$ cat config.mk
export PLATFORM = asap7
export DESIGN_NAME = id_ex_stage
export DESIGN_NICKNAME = d
export VERILOG_FILES = /design/src/rtl/id_ex_stage.sv
export SDC_FILE = /design/constraint.sdc
export NUM_CORES = 1
export LEC_CHECK = 0
export ABC_CLOCK_PERIOD_IN_PS = 550
export BUFFER_PORTS_ARGS = -buffer_cell BUFx4_ASAP7_75t_R
export CAP_MARGIN = 5
export CORE_ASPECT_RATIO = 0.5
export CORE_MARGIN = 1.5
export CORE_UTILIZATION = 54
export CORNER = TC
export CTS_CLUSTER_DIAMETER = 15
export DETAILED_ROUTE_END_ITERATION = 6
export PLACE_DENSITY = 0.85
export SLEW_MARGIN = 20
export SYNTH_ARGS = -nofsm -noshare
export SYNTH_HDL_FRONTEND = slang
export SYNTH_SLANG_ARGS = --single-unit
$ cat constraint.sdc
# times in ps, capacitances in fF
create_clock -name clk -period 550 [get_ports clk]
set_input_delay 137.5 -clock clk [delete_from_list [all_inputs] [get_ports clk]]
set_output_delay 137.5 -clock clk [all_outputs]
set_load 1 [all_outputs]
$ cat src/rtl/id_ex_stage.sv
// ---------------------------------------------------------------------------
// id_ex_stage
//   Decode-to-execute pipeline stage of the RV32I core. It sits directly
//   downstream of the register file's combinational read ports. For each
//   source operand it picks the register file value or a bypassed result,
//   then registers the operands together with the decoded fields into the
//   EX-stage pipeline register. It also detects load-use hazards, stalls
//   the front end, inserts bubbles, handles branch flush and counts stall
//   cycles in a saturating counter.
//
// Ports
//   clk, rst_n                  clock, asynchronous active-low reset
//   id_*                        decoded instruction currently in ID
//   rf_data_a / rf_data_b       register file read data for rs1 / rs2
//   ex_result                   ALU result of the instruction held in ex_*
//   mem_rd/mem_reg_wen/mem_data MEM-stage writer (value includes load data)
//   wb_rd/wb_reg_wen/wb_data    WB-stage writer (same as register file write)
//   flush                       EX resolved a taken branch/jump
//   stall                       hold PC and IF/ID this cycle (combinational)
//   ex_*                        EX-stage pipeline register
//   stall_cnt                   saturating count of load-use stall cycles
// ---------------------------------------------------------------------------
module id_ex_stage #(
    parameter int XLEN   = 32,
    parameter int CTRL_W = 8,
    parameter int CNT_W  = 16
) (
    input  logic              clk,
    input  logic              rst_n,
    input  logic              id_valid,
    input  logic [XLEN-1:0]   id_pc,
    input  logic [4:0]        id_rs1,
    input  logic [4:0]        id_rs2,
    input  logic              id_use_rs1,
    input  logic              id_use_rs2,
    input  logic [4:0]        id_rd,
    input  logic [XLEN-1:0]   id_imm,
    input  logic [CTRL_W-1:0] id_ctrl,
    input  logic              id_reg_wen,
    input  logic              id_mem_read,
    input  logic              id_mem_write,
    input  logic [XLEN-1:0]   rf_data_a,
    input  logic [XLEN-1:0]   rf_data_b,
    input  logic [XLEN-1:0]   ex_result,
    input  logic [4:0]        mem_rd,
    input  logic              mem_reg_wen,
    input  logic [XLEN-1:0]   mem_data,
    input  logic [4:0]        wb_rd,
    input  logic              wb_reg_wen,
    input  logic [XLEN-1:0]   wb_data,
    input  logic              flush,
    output logic              stall,
    output logic              ex_valid,
    output logic              ex_reg_wen,
    output logic              ex_mem_read,
    output logic              ex_mem_write,
    output logic [XLEN-1:0]   ex_pc,
    output logic [XLEN-1:0]   ex_op_a,
    output logic [XLEN-1:0]   ex_op_b,
    output logic [XLEN-1:0]   ex_imm,
    output logic [4:0]        ex_rd,
    output logic [CTRL_W-1:0] ex_ctrl,
    output logic [CNT_W-1:0]  stall_cnt
);

    logic            hazard;
    logic            bubble;
    logic            exFwdOk;
    logic [XLEN-1:0] opA;
    logic [XLEN-1:0] opB;

    // Bypass priority: x0, then the youngest writer first. A load in EX has
    // no value yet, so it is excluded here and handled by the hazard stall.
    // WB must be bypassed because the register file writes on the same edge
    // that would capture its (still old) combinational read data.
    function automatic logic [XLEN-1:0] selectOperand(
        input logic [4:0]      src,
        input logic [XLEN-1:0] rfData,
        input logic            exOk,
        input logic [4:0]      exRd,
        input logic [XLEN-1:0] exVal,
        input logic            memWen,
        input logic [4:0]      memRd,
        input logic [XLEN-1:0] memVal,
        input logic            wbWen,
        input logic [4:0]      wbRd,
        input logic [XLEN-1:0] wbVal
    );
        if (src == 5'd0)                  return '0;
        else if (exOk && exRd == src)     return exVal;
        else if (memWen && memRd == src)  return memVal;
        else if (wbWen && wbRd == src)    return wbVal;
        else                              return rfData;
    endfunction

    // NOTE: every always_comb output gets a value on every path (here via a
    // default first), otherwise synthesis infers a latch.
    always_comb begin
        exFwdOk = 1'b0;
        exFwdOk = ex_valid && ex_reg_wen && !ex_mem_read;
        opA = selectOperand(id_rs1, rf_data_a, exFwdOk, ex_rd, ex_result,
                            mem_reg_wen, mem_rd, mem_data, wb_reg_wen, wb_rd, wb_data);
        opB = selectOperand(id_rs2, rf_data_b, exFwdOk, ex_rd, ex_result,
                            mem_reg_wen, mem_rd, mem_data, wb_reg_wen, wb_rd, wb_data);
    end

    // Load-use: the load's data only exists once it reaches MEM, so the
    // dependent instruction waits one cycle and then picks it up from mem_data.
    assign hazard = id_valid && ex_valid && ex_mem_read && (ex_rd != 5'd0) &&
                    ((id_use_rs1 && id_rs1 == ex_rd) || (id_use_rs2 && id_rs2 == ex_rd));

    // A flushed ID instruction is wrong-path, so holding it would be pointless.
    assign stall  = hazard && !flush;
    assign bubble = flush || hazard || !id_valid;

    // NOTE: sequential state uses non-blocking assignments so every register
    // samples pre-edge values, independent of statement order.
    always_ff @(posedge clk or negedge rst_n) begin
        if (!rst_n) begin
            ex_valid     <= 1'b0;
            ex_reg_wen   <= 1'b0;
            ex_mem_read  <= 1'b0;
            ex_mem_write <= 1'b0;
            ex_pc        <= '0;
            ex_op_a      <= '0;
            ex_op_b      <= '0;
            ex_imm       <= '0;
            ex_rd        <= '0;
            ex_ctrl      <= '0;
        end else if (bubble) begin
            // A bubble clears every field, so it can never write state.
            ex_valid     <= 1'b0;
            ex_reg_wen   <= 1'b0;
            ex_mem_read  <= 1'b0;
            ex_mem_write <= 1'b0;
            ex_pc        <= '0;
            ex_op_a      <= '0;
            ex_op_b      <= '0;
            ex_imm       <= '0;
            ex_rd        <= '0;
            ex_ctrl      <= '0;
        end else begin
            ex_valid     <= 1'b1;
            ex_reg_wen   <= id_reg_wen;
            ex_mem_read  <= id_mem_read;
            ex_mem_write <= id_mem_write;
            ex_pc        <= id_pc;
            ex_op_a      <= opA;
            ex_op_b      <= opB;
            ex_imm       <= id_imm;
            ex_rd        <= id_rd;
            ex_ctrl      <= id_ctrl;
        end
    end

    // Saturating stall counter: sticks at all-ones instead of wrapping.
    always_ff @(posedge clk or negedge rst_n) begin
        if (!rst_n) begin
            stall_cnt <= '0;
        end else if (stall && stall_cnt != '1) begin
            stall_cnt <= stall_cnt + CNT_W'(1);
        end
    end

endmodule

==> flow_summary.json <==
{
  "routed_wl_um": 4250,
  "synth.area.top_cells": "DFFASRHQNx1, AND2x2, AO221x1",
  "numCtsBuffers": 17,
  "postCtsSetupRepairBufs": 0,
  "slew_violations": 0,
  "fin_skew_ps": 5.88,
  "ys_seq_area_share_pct": 47.4,
  "max_freq_ghz": 2.03,
  "wl_per_cell_um": 2.73,
  "final_cells": 1554,
  "clk_pin_slew_ps": 13,
  "yosys-top-cells-count": "INVx1, DFFASRHQNx1, AND2x2",
  "syn_area_um2": 129,
  "power_w": 0.000822,
  "drtIter0Drc": 293,
  "die_x_um": 24.8,
  "boundaryPins": 430,
  "tritoncts": "done",
  "fin_setup_tns_ps": 0,
  "grt_pass1_wl_um": 6180,
  "worst_pin_slew_ps": 241,
  "gr-total-overflow": 0,
  "r2r_end": "ex_pc[16]",
  "start_util_pct": 54.7,
  "grt_util_all_layers_pct": 14.6,
  "rsz0062_at_grt": "no",
  "drive_gt1_share_pct": 53.7,
  "die_h_um": 13.9,
  "pwr_density_cell_mw_per_mm2": 4440,
  "ys_types": 28,
  "cp_top_family": "simple AND/OR/NAND/NOR gates",
  "worstSetupPathType": "reg2out",
  "via_count": 11300,
  "drt-pass1-iter-count": 7,
  "dp_cells": 1522,
  "crit_start": "ex_rd[1]",
  "ys.flop_type": "DFFASRHQNx1",
  "ys_seq_elements": 161,
  "avgSynthCellArea_um2": 0.142,
  "vias_per_cell": 7.28,
  "min_period_ps": 493,
  "path_buf_inv": 2,
  "holdBufCountCts": 0,
  "yosysWarnings": 1,
  "hold_viol_final": 0,
  "hold_ws_ps": 60.8,
  "area_growth_pct": 43.5,
  "rows": 40,
  "critPathMaxStageDelay_ps": 78,
  "dp_hpwl_um": 3310,
  "synthCells": 910,
  "clk_latency_ps": 78,
  "crit_cells": 6,
  "rr_worst_depth": 6,
  "htreeDepth": 4,
  "ir_worst_vdd_mv": 4.37,
  "path_max_fanout": 6,
  "min_path_cells": 1,
  "rr_startpoint": "ex_rd[1]",
  "antenna_cells": 0,
  "slew_headroom_pct": 24.8,
  "final_util_pct": 78.5,
  "crit_end": "stall",
  "ant_nets": 0,
  "clock_sinks": 161,
  "worstSetupEndpointType": "output pin",
  "synth_most_common_cell": "INVx1",
  "startpoint_type": "register",
  "clockBufferDepth": 2,
  "rrSetupSlack_ps": 163,
  "arrival_ps": 355,
  "drc": 0,
  "p_leak_nw": 159,
  "maxCapViolCount": 0,
  "dieArea_um2": 346,
  "synth_top_area_share_pct": 47.4,
  "critical-path-slowest-cell": "DFFASRHQNx1",
  "root_buffer": "BUFx8",
  "cp.required_ps": 413,
  "core_um2": 236,
  "crit_chain": "XNOR2x2 > OR5x1 > OA22x2 > OR2x2 > INVx1 > BUFx4",
  "setup_viol": 0,
  "fin_nets": 1729,
  "grt_pass1_vias": 10700,
  "outcome": "complete, no violations",
  "min_period_over_period_pct": 89.6,
  "postCtsResizedCells": 0,
  "async_flop_share_pct": 100,
  "worst_hold_path_type": "reg2reg",
  "yosysTopAreaCell": "DFFASRHQNx1",
  "globalplace.congestion": 0.597,
  "io_buffers": 429,
  "grt_max_degree": 74
}
sequential cells by signal, indices dropped and copies added (netlist names), 5 cells and up:
| register | count |
|---|---|
| ex_ctrl | 8 |
| ex_imm | 32 |
| ex_op_a | 32 |
| ex_op_b | 32 |
| ex_pc | 32 |
| ex_rd | 5 |
| stall_cnt | 16 |
final cells by class:
cell class	instances	area, um2
tap	80	2.33
clock inverter	9	1.06
clock buffer	23	6.14
fill	1148	50.7
inverter	169	7.39
timing repair buffer	438	44.7
tie	161	7.04
multi-input combinational	513	55.2
sequential	161	61.0
where the power goes:
part | total [W] | internal (W) | switching, W | leakage [nW]
Clock | 0.000397 | 0.000242 | 0.000155 | 10.6
Sequential | 0.000242 | 0.000237 | 0.00000486 | 24.8
Combinational | 0.000183 | 0.000109 | 0.0000739 | 123
Total | 0.000822 | 0.000588 | 0.000234 | 159
layout by cell type (no fill, tap or decap):
master,count
OA211x2,65
AND3x1,66
INVx6,1
INVx1,169
AO21x1,4
TIEHIx1,161
INVx3,2
OR5x1,3
AND5x1,1
AND2x2,148
AO22x1,1
AND4x1,1
NOR2x1,8
AO221x1,65
BUFx3,6
INVx4,2
OAI22x1,1
BUFx6f,3
BUFx2,3
XNOR2x1,5
XOR2x2,9
BUFx4,429
XNOR2x2,22
OR2x2,7
NOR3x1,3
OA22x2,1
OR4x1,15
CKINVDCx5p33,1
DFFASRHQNx1,161
OA21x2,70
BUFx16f,16
BUFx8,1
INVx5,3
OAI21x1,5
OR3x1,7
BUFx10,3
NAND2x1,6
cells by family after synthesis:
kind of cell | share of synthesized area, %
compound gates | 19.8
xor+xnor | 4.54
buf+inv | 9.78
flops | 47.4
other cells | 0.0340
simple gates | 18.4
worst min path at each step:
stage	start	to	slack, ps
4_1_cts	stall_cnt[15]	stall_cnt[15]	60
3_3_place_gp	stall_cnt[15]	stall_cnt[15]	59
5_1_grt	stall_cnt[15]	stall_cnt[15]	62
6_report	stall_cnt[15]	stall_cnt[15]	61
3_5_place_dp	stall_cnt[15]	stall_cnt[15]	60
2_1_floorplan	stall_cnt[15]	stall_cnt[15]	57
metrics by stage:
stage | cell area, um2 | setup WS [ps]
after global routing | 185 | 45.8
after detailed placement | 178 | 62.5
after CTS | 185 | 52.7
after floorplan | 136 | 110
final | 185 | 57.2
after global placement | 178 | 61.6
layer usage:
| layer | wire [um] | up-vias | global-route usage [%] |
|---|---|---|---|
| M7 | 5 | - | 0.166 |
| M1 | - | 3969 | - |
| M4 | 617 | 405 | 6.82 |
| M3 | 1940 | 1182 | 28.4 |
| M5 | 564 | 2 | 11.1 |
| M6 | 0 | 2 | 0 |
| M2 | 1120 | 5757 | 26.1 |
Note: power is estimated with default switching activity, not from simulation.
